`src/rtl/score_pkg.sv`:
```
// rtl/score_pkg.sv - shared constants for the score keeper: 7-seg ROM and "END" glyph ROM
package score_pkg;

  localparam int GLYPH_W    = 5;
  localparam int GLYPH_H    = 7;
  localparam int PITCH      = 6;
  localparam int NUM_GLYPHS = 3;

  // Index 0 sits in the low bits, so SEG_DIGIT[d] is the pattern for digit d.
  localparam logic [9:0][6:0] SEG_DIGIT = {
    7'h6F, 7'h7F, 7'h07, 7'h7D, 7'h6D, 7'h66, 7'h4F, 7'h5B, 7'h06, 7'h3F
  };

  // Row 0 occupies the top 5 bits; within a row the MSB is the leftmost column.
  localparam logic [34:0] GLYPH_E = {5'b11111, 5'b10000, 5'b10000, 5'b11110,
                                     5'b10000, 5'b10000, 5'b11111};
  localparam logic [34:0] GLYPH_N = {5'b10001, 5'b11001, 5'b10101, 5'b10011,
                                     5'b10001, 5'b10001, 5'b10001};
  localparam logic [34:0] GLYPH_D = {5'b11110, 5'b10001, 5'b10001, 5'b10001,
                                     5'b10001, 5'b10001, 5'b11110};

  function automatic logic glyph_bit(input logic [1:0] glyph,
                                     input logic [2:0] row,
                                     input logic [2:0] col);
    logic [34:0] rows;
    logic [5:0]  idx;
    case (glyph)
      2'd0:    rows = GLYPH_E;
      2'd1:    rows = GLYPH_N;
      default: rows = GLYPH_D;
    endcase
    if (row >= 3'(GLYPH_H) || col >= 3'(GLYPH_W)) begin
      return 1'b0;
    end
    idx = 6'(34 - 5 * int'(row) - int'(col));
    return rows[idx];
  endfunction

endpackage

```
`src/rtl/score_counter_display_if.sv`:
```
// rtl/score_counter_display_if.sv - game-side and pixel-side signals of the score keeper
interface score_counter_display_if #(
  parameter int SCORE_W = 5
) ();
  logic               hit;
  logic               clear;
  logic [SCORE_W-1:0] max_score;
  logic [9:0]         x;
  logic [9:0]         y;
  logic [SCORE_W-1:0] score;
  logic [6:0]         seg_tens;
  logic [6:0]         seg_ones;
  logic               reached;
  logic               end_pix;

  modport master (
    output hit, clear, max_score, x, y,
    input  score, seg_tens, seg_ones, reached, end_pix
  );

  modport slave (
    input  hit, clear, max_score, x, y,
    output score, seg_tens, seg_ones, reached, end_pix
  );
endinterface

```
`src/rtl/endgame_text_render.sv`:
```
// rtl/endgame_text_render.sv - combinational "END" banner mask for the end-game screen
module endgame_text_render
  import score_pkg::*;
#(
  parameter int END_X0 = 276,
  parameter int END_Y0 = 220,
  parameter int SCALE  = 4
) (
  input  logic [9:0] x,
  input  logic [9:0] y,
  output logic       end_pix
);

  localparam int SHIFT = $clog2(SCALE);
  localparam int BOX_W = (NUM_GLYPHS * PITCH - 1) * SCALE;
  localparam int BOX_H = GLYPH_H * SCALE;

  logic [9:0] dx;
  logic [9:0] dy;
  logic       in_box;
  logic [4:0] cell_x;
  logic [2:0] cell_y;
  logic [1:0] glyph;
  logic [2:0] col;

  assign dx = x - 10'(END_X0);
  assign dy = y - 10'(END_Y0);

  // The lower-bound compare guards against dx/dy wrapping when left of or above the box.
  assign in_box = (x >= 10'(END_X0)) && (dx < 10'(BOX_W)) &&
                  (y >= 10'(END_Y0)) && (dy < 10'(BOX_H));

  assign cell_x = 5'(dx >> SHIFT);
  assign cell_y = 3'(dy >> SHIFT);

  always_comb begin
    glyph = 2'd0;
    col   = 3'd0;
    if (cell_x < 5'(PITCH)) begin
      glyph = 2'd0;
      col   = cell_x[2:0];
    end else if (cell_x < 5'(2 * PITCH)) begin
      glyph = 2'd1;
      col   = 3'(cell_x - 5'(PITCH));
    end else begin
      glyph = 2'd2;
      col   = 3'(cell_x - 5'(2 * PITCH));
    end
  end

  // Column 5 of each pitch is the inter-glyph gap; glyph_bit returns 0 there.
  assign end_pix = in_box && glyph_bit(glyph, cell_y, col);

endmodule

```
`src/rtl/score_counter_display.sv`:
```
// rtl/score_counter_display.sv - per-player score counter with 7-seg digits and END banner
module score_counter_display
  import score_pkg::*;
#(
  parameter int SCORE_W = 5,
  parameter int END_X0  = 276,
  parameter int END_Y0  = 220,
  parameter int SCALE   = 4
) (
  input  logic                    clk,
  input  logic                    reset,
  score_counter_display_if.slave  bus
);

  localparam logic [SCORE_W-1:0] SCORE_MAX = '1;

  logic [SCORE_W-1:0] score_q;
  logic               hit_q;
  logic               rise;
  logic [3:0]         tens;
  logic [3:0]         ones;

  assign rise = bus.hit & ~hit_q;

  // Clear takes priority; a rise in the same cycle is lost but hit_q still tracks hit.
  always_ff @(posedge clk or posedge reset) begin
    if (reset) begin
      score_q <= '0;
      hit_q   <= 1'b0;
    end else begin
      hit_q <= bus.hit;
      if (bus.clear) begin
        score_q <= '0;
      end else if (rise && (score_q != SCORE_MAX)) begin
        score_q <= score_q + SCORE_W'(1);
      end
    end
  end

  assign tens = 4'(score_q / SCORE_W'(10));
  assign ones = 4'(score_q % SCORE_W'(10));

  assign bus.score    = score_q;
  assign bus.reached  = (score_q == bus.max_score);
  assign bus.seg_tens = SEG_DIGIT[tens];
  assign bus.seg_ones = SEG_DIGIT[ones];

  endgame_text_render #(
    .END_X0 (END_X0),
    .END_Y0 (END_Y0),
    .SCALE  (SCALE)
  ) u_text (
    .x       (bus.x),
    .y       (bus.y),
    .end_pix (bus.end_pix)
  );

endmodule

```
`src/flat_wrapper.sv`:
```
// flat-port wrapper written by rule: the top's interface ports become plain ports
module score_counter_display_flat import score_pkg::*;
#(
  parameter int SCORE_W = 5,
  parameter int END_X0  = 276,
  parameter int END_Y0  = 220,
  parameter int SCALE   = 4
)
  (clk, reset, bus_hit, bus_clear, bus_max_score, bus_x, bus_y, bus_score, bus_seg_tens, bus_seg_ones, bus_reached, bus_end_pix);
  score_counter_display_if #(.SCORE_W(SCORE_W)) bus_i ();
  input  logic clk;
  input  logic reset;
  input wire logic [$bits(bus_i.hit)-1:0] bus_hit;
  input wire logic [$bits(bus_i.clear)-1:0] bus_clear;
  input wire logic [$bits(bus_i.max_score)-1:0] bus_max_score;
  input wire logic [$bits(bus_i.x)-1:0] bus_x;
  input wire logic [$bits(bus_i.y)-1:0] bus_y;
  output wire logic [$bits(bus_i.score)-1:0] bus_score;
  output wire logic [$bits(bus_i.seg_tens)-1:0] bus_seg_tens;
  output wire logic [$bits(bus_i.seg_ones)-1:0] bus_seg_ones;
  output wire logic [$bits(bus_i.reached)-1:0] bus_reached;
  output wire logic [$bits(bus_i.end_pix)-1:0] bus_end_pix;
  assign bus_i.hit = bus_hit;
  assign bus_i.clear = bus_clear;
  assign bus_i.max_score = bus_max_score;
  assign bus_i.x = bus_x;
  assign bus_i.y = bus_y;
  assign bus_score = bus_i.score;
  assign bus_seg_tens = bus_i.seg_tens;
  assign bus_seg_ones = bus_i.seg_ones;
  assign bus_reached = bus_i.reached;
  assign bus_end_pix = bus_i.end_pix;
  score_counter_display #(.SCORE_W(SCORE_W), .END_X0(END_X0), .END_Y0(END_Y0), .SCALE(SCALE)) u_core (.clk(clk), .reset(reset), .bus(bus_i));
endmodule
```
`config.mk`:
```
export PLATFORM = asap7
export DESIGN_NAME = score_counter_display_flat
export DESIGN_NICKNAME = d
export VERILOG_FILES = /design/src/rtl/score_pkg.sv /design/src/rtl/score_counter_display_if.sv /design/src/rtl/endgame_text_render.sv /design/src/rtl/score_counter_display.sv /design/src/flat_wrapper.sv
export SDC_FILE = /design/constraint.sdc
export NUM_CORES = 1
export LEC_CHECK = 0
export BUFFER_PORTS_ARGS = -buffer_cell BUFx2_ASAP7_75t_R
export CORE_AREA = 1.5 1.5 10.3 10.5
export CORNER = BC
export CTS_CLUSTER_SIZE = 16
export DETAILED_ROUTE_END_ITERATION = 16
export DIE_AREA = 0 0 11.8 12
export RECOVER_POWER = 50
export SYNTH_ARGS = -nofsm -noshare
export SYNTH_HDL_FRONTEND = slang
export SYNTH_SLANG_ARGS = --single-unit
export TNS_END_PERCENT = 1
```
`constraint.sdc`:
```
# times in ps, capacitances in fF
create_clock -name clk -period 2120 [get_ports clk]
set_clock_uncertainty 15 [all_clocks]
set_input_delay 530 -clock clk [delete_from_list [all_inputs] [get_ports clk]]
set_output_delay 530 -clock clk [all_outputs]
set_load 3 [all_outputs]
```
`asap7_excerpts/config.mk`:
```
# Excerpt of asap7/config.mk
# The design's config.mk overrides what is set with ?=.
export DONT_USE_CELLS          = *x1p*_ASAP7* *xp*_ASAP7*
export DONT_USE_CELLS          += SDF* ICG*
export IO_PLACER_H             ?= M4
export IO_PLACER_V             ?= M5
export MIN_ROUTING_LAYER       ?= M2
export MIN_CLK_ROUTING_LAYER   ?= M4
export MAX_ROUTING_LAYER       ?= M7
```
`asap7_excerpts/tech.lef`:
```
# Excerpt of asap7/lef/asap7_tech_1x_201209.lef
LAYER M1
  TYPE ROUTING ;
  DIRECTION VERTICAL ;
  PITCH 0.036 ;
  WIDTH 0.018 ;
END M1
LAYER M2
  TYPE ROUTING ;
  DIRECTION HORIZONTAL ;
  WIDTH 0.018 ;
  PITCH 0.045 0.036 ;
END M2
LAYER M3
  TYPE ROUTING ;
  DIRECTION VERTICAL ;
  PITCH 0.036 ;
  WIDTH 0.018 ;
END M3
LAYER M4
  TYPE ROUTING ;
  DIRECTION HORIZONTAL ;
  PITCH 0.048 ;
  WIDTH 0.024 ;
END M4
LAYER M5
  TYPE ROUTING ;
  DIRECTION VERTICAL ;
  PITCH 0.048 ;
  WIDTH 0.024 ;
END M5
LAYER M6
  TYPE ROUTING ;
  DIRECTION HORIZONTAL ;
  PITCH 0.064 ;
  WIDTH 0.032 ;
END M6
LAYER M7
  TYPE ROUTING ;
  DIRECTION VERTICAL ;
  PITCH 0.064 ;
  WIDTH 0.032 ;
  TYPE ROUTING ;
  DIRECTION VERTICAL ;
END M7
# Excerpt of asap7/lef/asap7sc7p5t_28_R_1x_220121a.lef
SITE asap7sc7p5t
  CLASS CORE ;
  SIZE 0.054 BY 0.270 ;
END asap7sc7p5t
```
`asap7_excerpts/setRC.tcl`:
```
# Excerpt of asap7/setRC.tcl
# kohm/um and fF/um, for estimates until the routed wires are extracted.
set_layer_rc -layer M2 -resistance 4.62311E-02 -capacitance 1.84542E-01
set_layer_rc -layer M3 -resistance 3.63251E-02 -capacitance 1.53955E-01
set_layer_rc -layer M4 -resistance 2.03083E-02 -capacitance 1.89434E-01
set_layer_rc -layer M5 -resistance 1.93005E-02 -capacitance 1.71593E-01
set_layer_rc -layer M6 -resistance 1.18619E-02 -capacitance 1.76146E-01
set_layer_rc -layer M7 -resistance 1.25311E-02 -capacitance 1.47030E-01
set_wire_rc -signal -resistance 3.23151E-02 -capacitance 1.73323E-01
set_wire_rc -clock -resistance 5.13971E-02 -capacitance 1.44549E-01
```
`asap7_excerpts/cells.lib`:
```
/* An excerpt, not the whole library; the values are those that the flow read. Cells: for some kinds
   of gate, the type with the most total area after synthesis of run 1. Some cells of the worst
   setup path after synthesis of run 1 are included. Some of that path's arcs have their delay
   table, with only the index points near the path's slews and loads. Of an arc's conditions, only
   those that set its delay on the path are kept. All files have the units and conditions of the
   first. Other cells, attributes and tables are omitted. */
/* asap7/lib/NLDM/asap7sc7p5t_AO_RVT_FF_nldm_211120.lib.gz */
library (asap7sc7p5t_AO_RVT_FF_nldm_211120) {
  delay_model : table_lookup;
  capacitive_load_unit (1,ff);
  leakage_power_unit : "1pW";
  time_unit : "1ps";
  voltage_unit : "1V";
  nom_temperature : 0;
  nom_voltage : 0.77;
  operating_conditions (PVT_0P77V_0C) {
    process : 1;
    temperature : 0;
    voltage : 0.77;
  }
  lu_table_template (delay_template_7x7_x1) {
    variable_1 : input_net_transition;
    variable_2 : total_output_net_capacitance;
  }
  cell (AO21x1_ASAP7_75t_R) {
    area : 0.08748;
    leakage_power () {
      value : 82.0151;
    }
    pin (Y) {
      direction : output;
      function : "(A1 * A2) + (B)";
      timing () {
        related_pin : "B";
        timing_sense : positive_unate;
        timing_type : combinational;
        when : "(!A1 * A2)";
        cell_fall (delay_template_7x7_x1) {
          index_1 ("10, 20, 40");
          index_2 ("0.72, 1.44, 2.88, 5.76");
          values ( \
            "16.1007, 18.2854, 22.0666, 28.9953", \
            "18.1893, 20.3957, 24.1997, 31.1317", \
            "21.4145, 23.7052, 27.5874, 34.5734" \
          );
        }
      }
    }
    pin (A1) {
      direction : input;
      capacitance : 0.620008;
      rise_capacitance : 0.620008;
      fall_capacitance : 0.611597;
    }
    pin (A2) {
      direction : input;
      capacitance : 0.634173;
      rise_capacitance : 0.634173;
      fall_capacitance : 0.634001;
    }
    pin (B) {
      direction : input;
      capacitance : 0.634463;
      rise_capacitance : 0.626818;
      fall_capacitance : 0.634463;
    }
  }
}
/* asap7/lib/NLDM/asap7sc7p5t_INVBUF_RVT_FF_nldm_220122.lib.gz */
library (asap7sc7p5t_INVBUF_RVT_FF_nldm_211120) {
  lu_table_template (delay_template_7x7_x1) {
    variable_1 : input_net_transition;
    variable_2 : total_output_net_capacitance;
  }
  cell (BUFx2_ASAP7_75t_R) {
    area : 0.0729;
    leakage_power () {
      value : 86.9786;
    }
    pin (Y) {
      direction : output;
      function : "A";
      timing () {
        related_pin : "A";
        timing_sense : positive_unate;
        timing_type : combinational;
        cell_rise (delay_template_7x7_x1) {
          index_1 ("20, 40");
          index_2 ("5.76, 11.52, 23.04");
          values ( \
            "23.4934, 31.2509, 46.5124", \
            "27.2907, 35.1222, 50.3904" \
          );
        }
      }
    }
    pin (A) {
      direction : input;
      capacitance : 0.577042;
      rise_capacitance : 0.577042;
      fall_capacitance : 0.576706;
    }
  }
}
/* asap7/lib/NLDM/asap7sc7p5t_OA_RVT_FF_nldm_211120.lib.gz */
library (asap7sc7p5t_OA_RVT_FF_nldm_211120) {
  lu_table_template (delay_template_7x7_x1) {
    variable_1 : input_net_transition;
    variable_2 : total_output_net_capacitance;
  }
  cell (OA211x2_ASAP7_75t_R) {
    area : 0.11664;
    pin (Y) {
      direction : output;
      function : "(A1 * B * C) + (A2 * B * C)";
      timing () {
        related_pin : "C";
        timing_sense : positive_unate;
        timing_type : combinational;
        when : "(A1 * A2 * B)";
        cell_fall (delay_template_7x7_x1) {
          index_1 ("10, 20, 40");
          index_2 ("1.44, 2.88");
          values ( \
            "28.6706, 31.5883", \
            "31.9513, 34.8739", \
            "39.046, 41.9706" \
          );
        }
      }
    }
    pin (A1) {
      direction : input;
      capacitance : 0.541166;
      rise_capacitance : 0.536639;
      fall_capacitance : 0.541166;
    }
    pin (A2) {
      direction : input;
      capacitance : 0.570419;
      rise_capacitance : 0.570067;
      fall_capacitance : 0.570419;
    }
    pin (B) {
      direction : input;
      capacitance : 0.437017;
      rise_capacitance : 0.437017;
      fall_capacitance : 0.430291;
    }
    pin (C) {
      direction : input;
      capacitance : 0.447261;
      rise_capacitance : 0.447261;
      fall_capacitance : 0.439142;
    }
  }
}
/* asap7/lib/NLDM/asap7sc7p5t_SIMPLE_RVT_FF_nldm_211120.lib.gz */
library (asap7sc7p5t_SIMPLE_RVT_FF_nldm_250407) {
  lu_table_template (delay_template_7x7) {
    variable_1 : input_net_transition;
    variable_2 : total_output_net_capacitance;
  }
  cell (FAx1_ASAP7_75t_R) {
    area : 0.20412;
    pin (CON) {
      direction : output;
      function : "(!A * !B) + (!A * !CI) + (!B * !CI)";
    }
    pin (SN) {
      direction : output;
      function : "(A * B * !CI) + (A * !B * CI) + (!A * B * CI) + (!A * !B * !CI)";
      timing () {
        related_pin : "CI";
        timing_sense : positive_unate;
        timing_type : combinational;
        when : "(A * !B)";
        cell_rise (delay_template_7x7) {
          index_1 ("5, 10");
          index_2 ("1.44, 2.88");
          values ( \
            "34.1257, 51.5621", \
            "35.5693, 53.0608" \
          );
        }
      }
    }
    pin (A) {
      direction : input;
      capacitance : 2.04328;
      rise_capacitance : 2.04328;
      fall_capacitance : 2.0414;
    }
    pin (B) {
      direction : input;
      capacitance : 2.24198;
      rise_capacitance : 2.23871;
      fall_capacitance : 2.24198;
    }
    pin (CI) {
      direction : input;
      capacitance : 1.65129;
      rise_capacitance : 1.64904;
      fall_capacitance : 1.65129;
    }
  }
  cell (NAND2x1_ASAP7_75t_R) {
    area : 0.08748;
    cell_leakage_power : 73.0228;
    leakage_power () {
      value : 73.0228;
    }
    pin (Y) {
      direction : output;
      function : "(!A) + (!B)";
    }
    pin (A) {
      direction : input;
      capacitance : 1.07898;
      rise_capacitance : 1.07898;
      fall_capacitance : 1.04531;
    }
    pin (B) {
      direction : input;
      capacitance : 1.08055;
      rise_capacitance : 1.07894;
      fall_capacitance : 1.08055;
    }
  }
  cell (NOR2x1_ASAP7_75t_R) {
    area : 0.08748;
    cell_leakage_power : 45.8729;
    leakage_power () {
      value : 45.8729;
    }
    pin (Y) {
      direction : output;
      function : "(!A * !B)";
      timing () {
        related_pin : "B";
        timing_sense : negative_unate;
        timing_type : combinational;
        cell_rise (delay_template_7x7) {
          index_1 ("10, 20");
          index_2 ("0.72, 1.44, 2.88");
          values ( \
            "7.35075, 9.4301, 13.2457", \
            "9.11875, 11.9025, 16.3684" \
          );
        }
      }
    }
    pin (A) {
      direction : input;
      capacitance : 1.08944;
      rise_capacitance : 1.05275;
      fall_capacitance : 1.08944;
    }
    pin (B) {
      direction : input;
      capacitance : 1.10419;
      rise_capacitance : 1.10419;
      fall_capacitance : 1.10223;
    }
  }
  cell (XNOR2x2_ASAP7_75t_R) {
    area : 0.16038;
    pin (Y) {
      direction : output;
      function : "(A * B) + (!A * !B)";
      timing () {
        related_pin : "A";
        timing_sense : non_unate;
        timing_type : combinational;
        cell_rise (delay_template_7x7) {
          index_1 ("10, 20");
          index_2 ("1.44, 2.88");
          values ( \
            "21.8907, 24.1635", \
            "23.9129, 26.1828" \
          );
        }
      }
    }
    pin (A) {
      direction : input;
      capacitance : 1.08224;
      rise_capacitance : 1.07583;
      fall_capacitance : 1.08224;
    }
    pin (B) {
      direction : input;
      capacitance : 1.01434;
      rise_capacitance : 1.01434;
      fall_capacitance : 0.918217;
    }
  }
}
/* asap7/lib/NLDM/asap7sc7p5t_SEQ_RVT_FF_nldm_220123.lib */
library (asap7sc7p5t_SEQ_RVT_FF_nldm_220123) {
  cell (DFFASRHQNx1_ASAP7_75t_R) {
    area : 0.37908;
    leakage_power () {
      value : 190.671;
    }
    pin (QN) {
      direction : output;
      function : "IQN";
    }
    pin (CLK) {
      direction : input;
      capacitance : 0.503152;
      rise_capacitance : 0.503152;
      fall_capacitance : 0.502958;
    }
    pin (D) {
      direction : input;
      capacitance : 0.623429;
      rise_capacitance : 0.623429;
      fall_capacitance : 0.620511;
    }
    pin (RESETN) {
      direction : input;
      capacitance : 0.802909;
      rise_capacitance : 0.802909;
      fall_capacitance : 0.800303;
    }
    pin (SETN) {
      direction : input;
      capacitance : 1.16446;
      rise_capacitance : 1.16211;
      fall_capacitance : 1.16446;
    }
    ff (IQN,IQNN) {
      clear : "!SETN";
      clocked_on : "CLK";
      next_state : "!D";
      preset : "!RESETN";
    }
  }
}
```
**Yosys cells after proc, flatten, opt, wreduce, memory -nomap -nowiden**

Memories as Yosys holds them, arrays and structs flattened.
Index checks and enable logic that the tools add are counted.

- Bits in registers: 6
- Bits in latches: 0
- Memory bits (writable): 0
- Memory bits (read-only): 224
- Bits of input ports: 29
- Output and inout bits: 21
- Word-level logic and storage cells: 52
- Memories kept: 2

- Add/sub/neg operators: 7
- Multipliers: 1
- Divide/modulo/power cells: 2
- $lt $le $gt $ge: 11
- Eq/ne operators: 3
- Shift operators: 0
- Multiplexer cells: 14
- Bitwise operators: 2
- Reduce and logical (&&, ||, !) cells: 8

Memory list:

| name | depth | bits a word | read ports | clocked after memory_dff | write ports | RTL line | text |
|---|---|---|---|---|---|---|---|
| (no name shown) | 16 | 7 | 1 | 0 | 0 | score_counter_display.sv:45 | `assign bus.seg_tens = SEG_DIGIT[tens];` |
| (no name shown) | 16 | 7 | 1 | 0 | 0 | score_counter_display.sv:46 | `assign bus.seg_ones = SEG_DIGIT[ones];` |

Operators with widths:

| kind | number |
|---|---|
| $pmux W34 S2 | 1 |
| $mux W7 | 2 |
| $ge A10 B8 Y1 const B | 1 |
| $ge A10 B9 Y1 const B | 1 |
| $lt A10 B5 Y1 const B | 1 |
| $lt A10 B7 Y1 const B | 1 |
| $lt A4 B5 Y1 const B | 2 |
| $mux W5 | 2 |
| $sub A10 B8 Y10 const B | 1 |
| $sub A10 B9 Y10 const B | 1 |
| $lt A6 B7 Y1 const B | 1 |
| $bmux W1 S6 | 1 |
| $ge A3 B3 Y1 const B | 2 |
| $mul A3 B3 Y6 const A | 1 |
| $mux W3 | 2 |
| $sub A3 B3 Y3 const B | 2 |
| $sub A6 B4 Y6 | 1 |
| $sub A6 B6 Y6 const A | 1 |
| $add A5 B1 Y5 const B | 1 |
| $div A5 B4 Y5 const B | 1 |
| $eq A5 B5 Y1 | 1 |
| $logic_and A1 B1 Y1 | 5 |
| $lt A5 B3 Y1 const B | 1 |
| $lt A5 B4 Y1 const B | 1 |
| 10 further kinds | 14 |

**Depth between registers and ports, before layout**

Gate-level depths: netlist of run 1.

- Word-level depth: 10
- Mapped depth: 18
- Mapped depth without buffers: 15

**Hierarchy**

Synthesis of run 1 repeated with hierarchy kept, for this count alone.

- Cells, all modules: 279
- Area, all modules: 29.495 um^2

Modules (own cells, without submodules):

| module | times used | cells each | area each (um^2) | sequential area each (um^2) |
|---|---|---|---|---|
| endgame_text_render | 1 | 178 | 17.394 | 0.000 |
| score_counter_display | 1 | 101 | 12.101 | 2.274 |

**Worst setup path before layout of run 1**

No wires, ideal clock.

- Path type: input to output
- Start point: in bus_x[3]
- End point: out bus_end_pix
- Data arrival time: 919.8 ps
- Required time: 1575.0 ps
- Path slack: 655.2 ps
- Cell stages on the path: 18
- Buffers on the path: 3
- Cells stage by stage: BUFx2 -> OR2x2 -> AO21x1 -> AO32x1 -> BUFx2 -> XNOR2x2 -> FAx1 -> INVx1 -> AO21x1 -> FAx1 -> BUFx2 -> AND3x1 -> OAI21x1 -> OA211x2 -> NOR2x1 -> AND3x1 -> AO221x1 -> AO32x1

- Word-level cells in the longest chain between the ends: 10
- Elaborated cells on any way between the ends: 25
- Classes of those cells: add/sub: 4; order compare: 5; eq/ne: 1; mux: 9; reduce/logical: 6

RTL lines:

| item | RTL line | text |
|---|---|---|
| start, declared | flat_wrapper.sv:16 | `input wire logic [$bits(bus_i.x)-1:0] bus_x;` |
| branches (longest 9 deep; another with $sub A10 B9 Y10) | -- |  |
| $logic_and A1 B1 Y1 * | endgame_text_render.sv:52 | `assign end_pix = in_box && glyph_bit(glyph, cell_y, col);` |
| end, declared | flat_wrapper.sv:22 | `output wire logic [$bits(bus_i.end_pix)-1:0] bus_end_pix;` |

Mark *: on every way between the ends. The select of a mux whose other input is x is not followed.

**Worst setup path in the final report of run 1**

- Start point: in bus_x[2]
- End point: out bus_end_pix

Same word-level chain as after synthesis.

**Cells and area after synthesis of run 1, for the excerpt's cell types**

Cells by type:

| cell type | number | area of all instances (um^2) |
|---|---|---|
| NAND2x1 | 35 | 3.062 |
| AO21x1 | 32 | 2.799 |
| DFFASRHQNx1 | 6 | 2.274 |
| BUFx2 | 23 | 1.677 |
| NOR2x1 | 18 | 1.575 |
| XNOR2x2 | 8 | 1.283 |
| OA211x2 | 8 | 0.933 |
| FAx1 | 2 | 0.408 |
| types not in the excerpt (33) | 157 | 15.878 |
| total | 289 | 29.889 |

**Worst setup path after synthesis of run 1, arc by arc**

No wires, ideal clock.

- Path type: input to output
- Input arrival: 530.0 ps

Arcs:

| cell type | arc | edge in and out | input slew (ps) | load (fF) | cell delay (ps) |
|---|---|---|---|---|---|
| BUFx2 | A->Y | fall->fall | 0.0 | 6.35 | 18.5 |
| OR2x2 | B->Y | fall->fall | 18.7 | 2.35 | 21.9 |
| AO21x1 | B->Y | fall->fall | 10.4 | 0.51 | 15.6 |
| AO32x1 | A3->Y | fall->fall | 6.6 | 0.58 | 21.7 |
| BUFx2 | A->Y | fall->fall | 8.1 | 6.65 | 21.5 |
| XNOR2x2 | A->Y | fall->rise | 19.4 | 1.65 | 24.1 |
| FAx1 | CI->SN | rise->rise | 9.7 | 2.34 | 46.4 |
| INVx1 | A->Y | rise->fall | 53.2 | 4.68 | 26.4 |
| AO21x1 | B->Y | fall->fall | 33.7 | 3.61 | 28.3 |
| FAx1 | A->CON | fall->rise | 21.1 | 0.58 | 17.3 |
| BUFx2 | A->Y | rise->rise | 24.8 | 5.91 | 24.6 |
| AND3x1 | B->Y | rise->rise | 20.7 | 1.08 | 21.0 |
| OAI21x1 | A2->Y | rise->fall | 11.5 | 0.44 | 6.6 |
| OA211x2 | C->Y | fall->fall | 10.6 | 2.74 | 31.5 |
| NOR2x1 | B->Y | fall->rise | 14.5 | 0.65 | 7.9 |
| AND3x1 | A->Y | rise->rise | 13.8 | 0.53 | 17.6 |
| AO221x1 | C->Y | rise->rise | 8.1 | 0.55 | 14.0 |
| AO32x1 | A1->Y | rise->rise | 8.9 | 3.00 | 24.9 |

- Data arrival time: 919.8 ps
- Required time: 1575.0 ps
- Path slack: 655.2 ps

==> results of run 1 <==
area by class of cell:
| class | count | share of cell area (%) |
|---|---|---|
| multi-input cells | 230 | 72.6 |
| repair buffers | 45 | 9.83 |
| flip-flops and latches | 6 | 6.79 |
| well taps | 64 | 5.57 |
| inverters | 26 | 3.61 |
| tie cells | 7 | 0.914 |
| clock buffers | 3 | 0.653 |
worst paths after layout:
check / slack, ps / end / cells after the start
setup / recovery: 580 / bus_end_pix / 18
hold / removal: 55 / u_core.bus.score[3] / 4
setup reg to reg: 1898 / u_core.bus.score[2] / 5
hold reg to reg: 55 / u_core.bus.score[3] / 4
max in group asynchronous: 1586 / u_core.hit_q / 2
min in group asynchronous: 494 / u_core.bus.score[4] / 2
sequential cells by signal, summed over array words and instances (netlist names):
register / cells
u_core.bus.score: 5
u_core.hit_q: 1
worst min-delay path, cell delays in order, from the launching register on:
cell and delay, ps:
DFFASRHQNx1 38, NAND2x1 16, NOR2x1 11, NAND2x1 11, AOI21x1 7
logic make-up after synthesis:
family / synth area share, %
AND/OR/NAND/NOR: 37.2
AO/OA/AOI/OAI: 33.9
buffers and inverters: 10.8
XOR/XNOR: 8.10
flip-flops: 7.61
adder cells (fa/ha/maj): 2.24
other: 0.146
metrics by stage:
step	utilization (%)	power (mW)	hold WS, ps
6_report	44.3	0.0347	55.5
5_1_grt	44.3	0.0362	58.6
4_1_cts	44.3	0.0348	54.6
3_5_place_dp	44.0	0.0314	55.5
3_3_place_gp	44.0	0.0313	54.7
2_1_floorplan	-	0.0284	50.4
power by group:
part	leakage [nW]	total [mW]	internal [mW]	switching [mW]
combinational	20.8	0.0282	0.0130	0.0152
sequential	0.626	0.00317	0.00276	0.000413
clock	0.130	0.00337	0.00187	0.00149
cell usage in the layout, fill, tap and decap left out, drive strengths merged:
cell type | Yosys | final
OR3 | 14 | 14
FA | 2 | 2
AO33 | 2 | 2
AO21 | 32 | 32
AOI211 | 3 | 3
OR2 | 8 | 8
OA21 | 11 | 11
BUF | 26 | 48
DFFASRHQN | 6 | 6
AO221 | 6 | 6
TIEHI | 1 | 7
AO32 | 6 | 6
AO22 | 1 | 1
XOR2 | 6 | 6
INV | 26 | 26
NOR2 | 18 | 18
OA22 | 2 | 2
AOI22 | 1 | 1
NAND2 | 35 | 35
OR4 | 1 | 1
AOI221 | 1 | 1
AND5 | 3 | 3
OAI22 | 3 | 3
MAJ | 2 | 2
OAI21 | 5 | 5
AND2 | 17 | 17
NOR3 | 2 | 2
AO31 | 1 | 1
AND4 | 4 | 4
OR5 | 5 | 5
AND3 | 15 | 15
XNOR2 | 9 | 9
OA211 | 8 | 8
OA33 | 1 | 1
AOI21 | 6 | 6
routing by layer:
| layer | vias up | part of all wire [%] | GRT usage [%] |
|---|---|---|---|
| M7 | - | 0 | 0 |
| M6 | 0 | 0 | 0 |
| M5 | 0 | 2.9 | 1.27 |
| M4 | 20 | 10 | 1.22 |
| M3 | 140 | 45 | 10.1 |
| M2 | 1382 | 42 | 13.5 |
| M1 | 1068 | - | - |
==> impl_metrics.json, run 1 <==
{
  "outcome": "finished, final reports clean",
  "placed_area_um2": 33.3,
  "fp.dieW_um": 11.8,
  "fin_crit_ps": 1541,
  "synth_seq_cells": 6,
  "async_reset_ff_share_pct": 100,
  "postCtsSetupBuffers": 0,
  "cp-end-kind": "output port",
  "post-route-period-util_pct": 72.7,
  "ys_warn_count": 1,
  "clock_path_buffers": 2,
  "cts_root_buffer": "BUFx2",
  "multi_input_area_um2": 24.3,
  "m3_length_um": 294,
  "final_nets": 350,
  "areaGrowthSynthToFinish_pct": 12.1,
  "pwr_density_cell_nw_per_um2": 1040,
  "grt_first_pass_wirelength_um": 1070,
  "design_area_um2": 33.5,
  "nFillCells": 446,
  "drtIter0Drc": 79,
  "slew_violations": 0,
  "synth_top_area_cell": "NAND2x1",
  "cp_data_arrival_time_ps": 996,
  "routed_wl_um": 657,
  "hold_class": "reg2reg",
  "r2r-start": "u_core.bus.score[1]",
  "num_vias": 2610,
  "ctsResizeCount": 0,
  "synthCells": 289,
  "setup_slack_ps": 580,
  "wire_per_inst_um": 1.72,
  "synthTopCellsByCount": "NAND2x1 (35), AO21x1 (32), BUFx2 (23), INVx1 (23), NOR2x1 (18)",
  "p_leak_nw": 21.6,
  "hold_buffers": 0,
  "slew-limit-headroom_pct": 69.4,
  "cts_made_buffers": 3,
  "setup_viol": 0,
  "regArea_um2": 2.27,
  "ys_top_cells_by_area": "NAND2x1 (10%), AO21x1 (9.4%), DFFASRHQNx1 (7.6%)",
  "place_congestion": 0.525,
  "drt-m2-wl_um": 274,
  "port-buffer-count": 44,
  "pre_cts_slack_ps": 582,
  "htree_levels": 1,
  "crit_family": "compound AO/OA/AOI/OAI gates",
  "grt_overflow": 0,
  "max_stage_delay_ps": 49,
  "first_pass_iters": 4,
  "core_region_area_um2": 75.6,
  "dp_hpwl_um": 513,
  "ys_seq_area_share_pct": 7.61,
  "tns_ps": 0,
  "cp_slowest_cell": "FAx1",
  "clock_latency_ps": 27,
  "antenna_left": 0,
  "ir_drop_mv": 0.175,
  "worstPathMaxFanout": 20,
  "dieArea_um2": 142,
  "track_usage_pct": 5.37,
  "yosys.cell_types.count": 41,
  "fmax_mhz": 649,
  "antenna_cells": 0,
  "crit_buf_inv": 4,
  "vias_per_cell": 6.85,
  "dp_cells": 378,
  "crit_required_ps": 1575,
  "synth_flop_cell": "DFFASRHQNx1",
  "path_class": "in2out",
  "path_clk_slew_ps": 9,
  "drive_gt1_share_pct": 36.9,
  "grt_max_degree": 21,
  "syn-mean-instance-area_um2": 0.103,
  "drv_cap": 0,
  "path_cells": "BUFx2, XNOR2x2, OR3x1, AO32x1, XNOR2x2, FAx1, BUFx3, INVx1, AO21x1, FAx1, AND3x1, OAI21x1, OA211x2, NOR2x1, AND3x1, AO221x1, AO32x1, BUFx2",
  "initial_core_util_pct": 39.5,
  "critPathLaunchType": "primary input",
  "drc": 0,
  "final_cells": 381,
  "tightest_slew_ps": 97.9,
  "grt_pass1_vias": 2323,
  "synth_top_area_share_pct": 10.2,
  "die_h_um": 12,
  "worstHoldStart": "u_core.hit_q",
  "m4WireLength_um": 68,
  "final_hold_viol_count": 0,
  "rsz0062_at_grt": "no",
  "placementRows": 32,
  "cts_tree": "done",
  "syn_area_um2": 29.9,
  "io_pins": 50,
  "synth_most_common_cell": "NAND2x1",
  "worstSetupStartpoint": "bus_x[2]",
  "cts.sinks": 6
}
(Power assumes the default switching activity.)
==> inputs of run 2 (changes only) <==
==> constraint.sdc (replaced) <==
# times in ps, capacitances in fF
create_clock -name clk -period 1530 [get_ports clk]
set_clock_uncertainty 15 [all_clocks]
set_input_delay 382.5 -clock clk [delete_from_list [all_inputs] [get_ports clk]]
set_output_delay 382.5 -clock clk [all_outputs]
set_load 3 [all_outputs]
==> run 2 against run 1 <==
  * Cell count unchanged
  * Design area unchanged
  * Total power increased by 39%
  * Non-clock buffer count unchanged
  * Count of clock-buffer cells in the layout unchanged
  * Global-route usage about the same
  * Wire length decreased by 0.61%
  * Sequential share of layout area unchanged
  * Register-to-register slack got worse by 590 ps
  * Critical endpoint unchanged
  * Largest power group unchanged
==> impl_metrics.json, run 2 (synthesis results as in run 1) <==
{
  "antenna_cells": 0,
  "fin_crit_ps": 1245,
  "cts.sinks": 6,
  "drv_cap": 0,
  "grt_pass1_vias": 2311,
  "place_congestion": 0.525,
  "dp_hpwl_um": 511,
  "grt.m2_usage_pct": 13.8,
  "outcome": "finished, final reports clean",
  "p_leak_nw": 21.6,
  "cts_made_buffers": 3,
  "fp.dieW_um": 11.8,
  "io_pins": 50,
  "multi_input_area_um2": 24.3,
  "layout_commonest_cell": "BUFx2",
  "tns_ps": 0,
  "tightest_slew_ps": 99.0,
  "die_h_um": 12,
  "port-buffer-count": 44,
  "num_vias": 2682,
  "core_region_area_um2": 75.6,
  "routed_wl_um": 653,
  "postCtsSetupBuffers": 0,
  "final_nets": 350,
  "drc": 0,
  "cts_root_buffer": "BUFx2",
  "clock_latency_ps": 27,
  "max_stage_delay_ps": 49,
  "hold_class": "reg2reg",
  "htree_levels": 1,
  "grt_overflow": 0,
  "busiest_layer": "M2",
  "fmax_mhz": 803,
  "largest_reg_flops": 5,
  "layout_common_cells": "BUFx2 (47), NAND2x1 (35), AO21x1 (32)",
  "fin_hold_ws_ps": 55.4,
  "drtIter0Drc": 81,
  "hold_buffers": 0,
  "m4_usage_pct": 1.25,
  "worstPathMaxFanout": 20,
  "track_usage_pct": 5.33,
  "vias_per_cell": 7.04,
  "ir_drop_mv": 0.239,
  "regArea_um2": 2.27,
  "placementRows": 32,
  "gr-usage-m3_pct": 9.71,
  "critPathLaunchType": "primary input",
  "crit_required_ps": 1133,
  "cp_slowest_cell": "FAx1",
  "pwr_density_cell_nw_per_um2": 1430,
  "drive_gt1_share_pct": 36.9,
  "slew_violations": 0,
  "cts_tree": "done",
  "dieArea_um2": 142,
  "clock_path_buffers": 2,
  "path_cells": "BUFx2, XNOR2x2, OR3x1, AO32x1, XNOR2x2, FAx1, BUFx3, INVx1, AO21x1, FAx1, AND3x1, OAI21x1, OA211x2, NOR2x1, AND3x1, AO221x1, AO32x1, BUFx2",
  "ctsResizeCount": 0,
  "post-route-period-util_pct": 81.4,
  "cp_data_arrival_time_ps": 847,
  "nFillCells": 425,
  "antenna_left": 0,
  "grt_first_pass_wirelength_um": 1060,
  "path_clk_slew_ps": 10,
  "first_pass_iters": 3,
  "slew-limit-headroom_pct": 69.1,
  "cp-end-kind": "output port",
  "setup_viol": 0,
  "rsz0062_at_grt": "no",
  "areaGrowthSynthToFinish_pct": 12.1,
  "initial_core_util_pct": 39.5,
  "grt_max_degree": 21,
  "final_hold_viol_count": 0,
  "total_power_mw": 0.0481,
  "wire_per_inst_um": 1.71,
  "path_class": "in2out"
}
-- run 2: cell counts in the layout (fill, tap and decap cells not counted) --
Identical to the previous run, type by type.
-- run 2: per-stage QoR --
stage          cells  utilization [%]  area, um2  worst slack [ps]
2_1_floorplan    295                -       30.2               360
3_3_place_gp     378             44.0       33.3               292
3_5_place_dp     378             44.0       33.3               289
4_1_cts          381             44.3       33.5               288
5_1_grt          381             44.3       33.5               269
6_report         381             44.3       33.5               285
-- run 2: path summary, 6_finish.rpt --
path | start | endpoint | slack [ps] | depth (start not counted)
worst max-delay path | bus_x[2] | bus_end_pix | 285 | 18
worst min-delay path | u_core.hit_q | u_core.bus.score[3] | 55 | 4
worst max register to register | u_core.bus.score[1] | u_core.bus.score[2] | 1308 | 5
worst min register to register | u_core.hit_q | u_core.bus.score[3] | 55 | 4
max in group asynchronous | reset | u_core.bus.score[1] | 1144 | 2
min in group asynchronous | reset | u_core.bus.score[2] | 346 | 2
-- run 2: power by group --
group	internal, mW	switching, mW
clock	0.00260	0.00209
sequential	0.00382	0.000575
combinational	0.0180	0.0210
total	0.0244	0.0237
-- run 2: metal layers --
metal	routed length [um]	part of all wire, %
M4	60	9.2
M3	296	45
M5	19	2.9
M7	0	0
M2	276	42
M6	0	0
-- run 2: area by class of cell --
class	count	share of cell area [%]
repair buffers	45	9.83
well taps	64	5.57
multi-input cells	230	72.6
clock buffers	3	0.653
inverters	26	3.61
flip-flops and latches	6	6.79
tie cells	7	0.914
-- run 2: critical path: cells and delay by family --
kind                     cells  cell delay [ps]
buffers and inverters        4              101
AND/OR/NAND/NOR              4               75
adder cells (fa/ha/maj)      2               77
AO/OA/AOI/OAI                6              140
XOR/XNOR                     2               61
==> inputs of run 3 (changes only) <==
==> constraint.sdc (replaced) <==
# times in ps, capacitances in fF
create_clock -name clk -period 1140 [get_ports clk]
set_clock_uncertainty 15 [all_clocks]
set_input_delay 285 -clock clk [delete_from_list [all_inputs] [get_ports clk]]
set_output_delay 285 -clock clk [all_outputs]
set_load 3 [all_outputs]
==> run 3 against run 2 <==
  * Non-clock buffer count stayed put
  * Cell count did not move
  * Utilization unchanged
  * Register-to-register slack got worse by 390 ps
  * Setup slack got worse by 200 ps
  * Combinational power up 34%
  * First-iteration DRC count shrank 21%
  * Die area unchanged
==> impl_metrics.json, run 3 (synthesis results as in run 1) <==
{
  "fin_hold_ws_ps": 54.5,
  "placementRows": 32,
  "reg2reg_depth": 5,
  "path_cells": "BUFx2, XNOR2x2, OR3x1, AO32x1, XNOR2x2, FAx1, BUFx3, INVx1, AO21x1, FAx1, AND3x1, OAI21x1, OA211x2, NOR2x1, AND3x1, AO221x1, AO32x1, BUFx2",
  "num_vias": 2664,
  "antenna_left": 0,
  "drtIter0Drc": 64,
  "post-route-period-util_pct": 92.3,
  "r2r_slack_ps": 918,
  "layout_common_cells": "BUFx2 (47), NAND2x1 (35), AO21x1 (32)",
  "io_pins": 50,
  "cp-end-kind": "output port",
  "track_usage_pct": 5.33,
  "placed_area_um2": 33.3,
  "max_stage_delay_ps": 49,
  "path_clk_slew_ps": 9,
  "design_area_um2": 33.5,
  "clock_path_buffers": 2,
  "tightest_slew_ps": 97.2,
  "drive_gt1_share_pct": 36.9,
  "nFillCells": 433,
  "drc": 0,
  "grt_pass1_vias": 2367,
  "grt_max_degree": 21,
  "total_power_mw": 0.0646,
  "first_pass_iters": 2,
  "fp.dieW_um": 11.8,
  "layout_commonest_cell": "BUFx2",
  "grt_first_pass_wirelength_um": 1070,
  "wire_per_inst_um": 1.71,
  "final_nets": 350,
  "final_hold_viol_count": 0,
  "largest_reg_flops": 5,
  "hold_buffers": 0,
  "path_class": "in2out",
  "tns_ps": 0,
  "slew-limit-headroom_pct": 69.6,
  "fmax_mhz": 951,
  "critPathLaunchType": "primary input",
  "clock_latency_ps": 26,
  "cts_tree": "done",
  "outcome": "finished, final reports clean",
  "cts.sinks": 6,
  "cts_root_buffer": "BUFx2",
  "drv_cap": 0,
  "final_cells": 381,
  "dieArea_um2": 142,
  "cts_made_buffers": 3,
  "place_congestion": 0.524,
  "setup_viol": 0,
  "antenna_cells": 0,
  "hold_path_depth": 4,
  "port-buffer-count": 44,
  "areaGrowthSynthToFinish_pct": 12.1,
  "pwr_density_cell_nw_per_um2": 1930,
  "rsz0062_at_grt": "no",
  "vias_per_cell": 6.99,
  "cp_slowest_cell": "FAx1",
  "hold_class": "reg2reg",
  "cp_data_arrival_time_ps": 752,
  "slew_violations": 0,
  "dp_cells": 378,
  "fin_crit_ps": 1052,
  "crit_required_ps": 840,
  "ir_drop_mv": 0.324,
  "ctsResizeCount": 0,
  "postCtsSetupBuffers": 0,
  "p_leak_nw": 21.6,
  "die_h_um": 12,
  "routed_wl_um": 653,
  "core_region_area_um2": 75.6,
  "initial_core_util_pct": 39.5,
  "dp_hpwl_um": 511,
  "grt_overflow": 0,
  "htree_levels": 1,
  "worstPathMaxFanout": 20
}
[run 3: cell counts in the layout (fill, tap and decap cells not counted)]
No cell type changed its count.
[run 3: area by class of cell]
| type | count | area, um2 | share of cell area (%) |
|---|---|---|---|
| multi-input cells | 230 | 24.3 | 72.6 |
| inverters | 26 | 1.21 | 3.61 |
| tie cells | 7 | 0.306 | 0.914 |
| clock buffers | 3 | 0.219 | 0.653 |
| repair buffers | 45 | 3.30 | 9.83 |
| well taps | 64 | 1.87 | 5.57 |
| flip-flops and latches | 6 | 2.27 | 6.79 |
[run 3: final timing paths]
| path | startpoint | endpoint |
|---|---|---|
| max | bus_x[2] | bus_end_pix |
| min in group asynchronous | reset | u_core.bus.score[2] |
| min | u_core.hit_q | u_core.bus.score[3] |
| min reg2reg | u_core.hit_q | u_core.bus.score[3] |
| max reg2reg | u_core.bus.score[1] | u_core.bus.score[2] |
| max in group asynchronous | reset | u_core.bus.score[1] |
[run 3: critical path, delay by kind of cell]
family                     cells  cell delay (ps)
AOI/OAI and AO/OA              6              141
buffers and inverters          4              100
adders and majority gates      2               77
and+or+nand+nor                4               76
xor gates and xnor gates       2               61
[run 3: per-layer routing]
| layer | wire length (um) | global-route usage, % |
|---|---|---|
| M7 | 0 | 0 |
| M6 | 0 | 0 |
| M5 | 17 | 0.904 |
| M4 | 63 | 1.22 |
| M3 | 294 | 9.92 |
| M2 | 278 | 13.8 |
[run 3: per-stage QoR]
step           setup WS, ps  util, %
4_1_cts                93.5     44.3
6_report               88.3     44.3
3_5_place_dp           94.1     44.0
3_3_place_gp           96.2     44.0
5_1_grt                70.2     44.3
2_1_floorplan           165        -
[run 3: power breakdown]
group | total (mW) | switching [mW] | internal (mW) | leakage [nW]
Combinational | 0.0524 | 0.0283 | 0.0241 | 20.8
Clock | 0.00626 | 0.00278 | 0.00349 | 0.130
Sequential | 0.00590 | 0.000768 | 0.00513 | 0.626
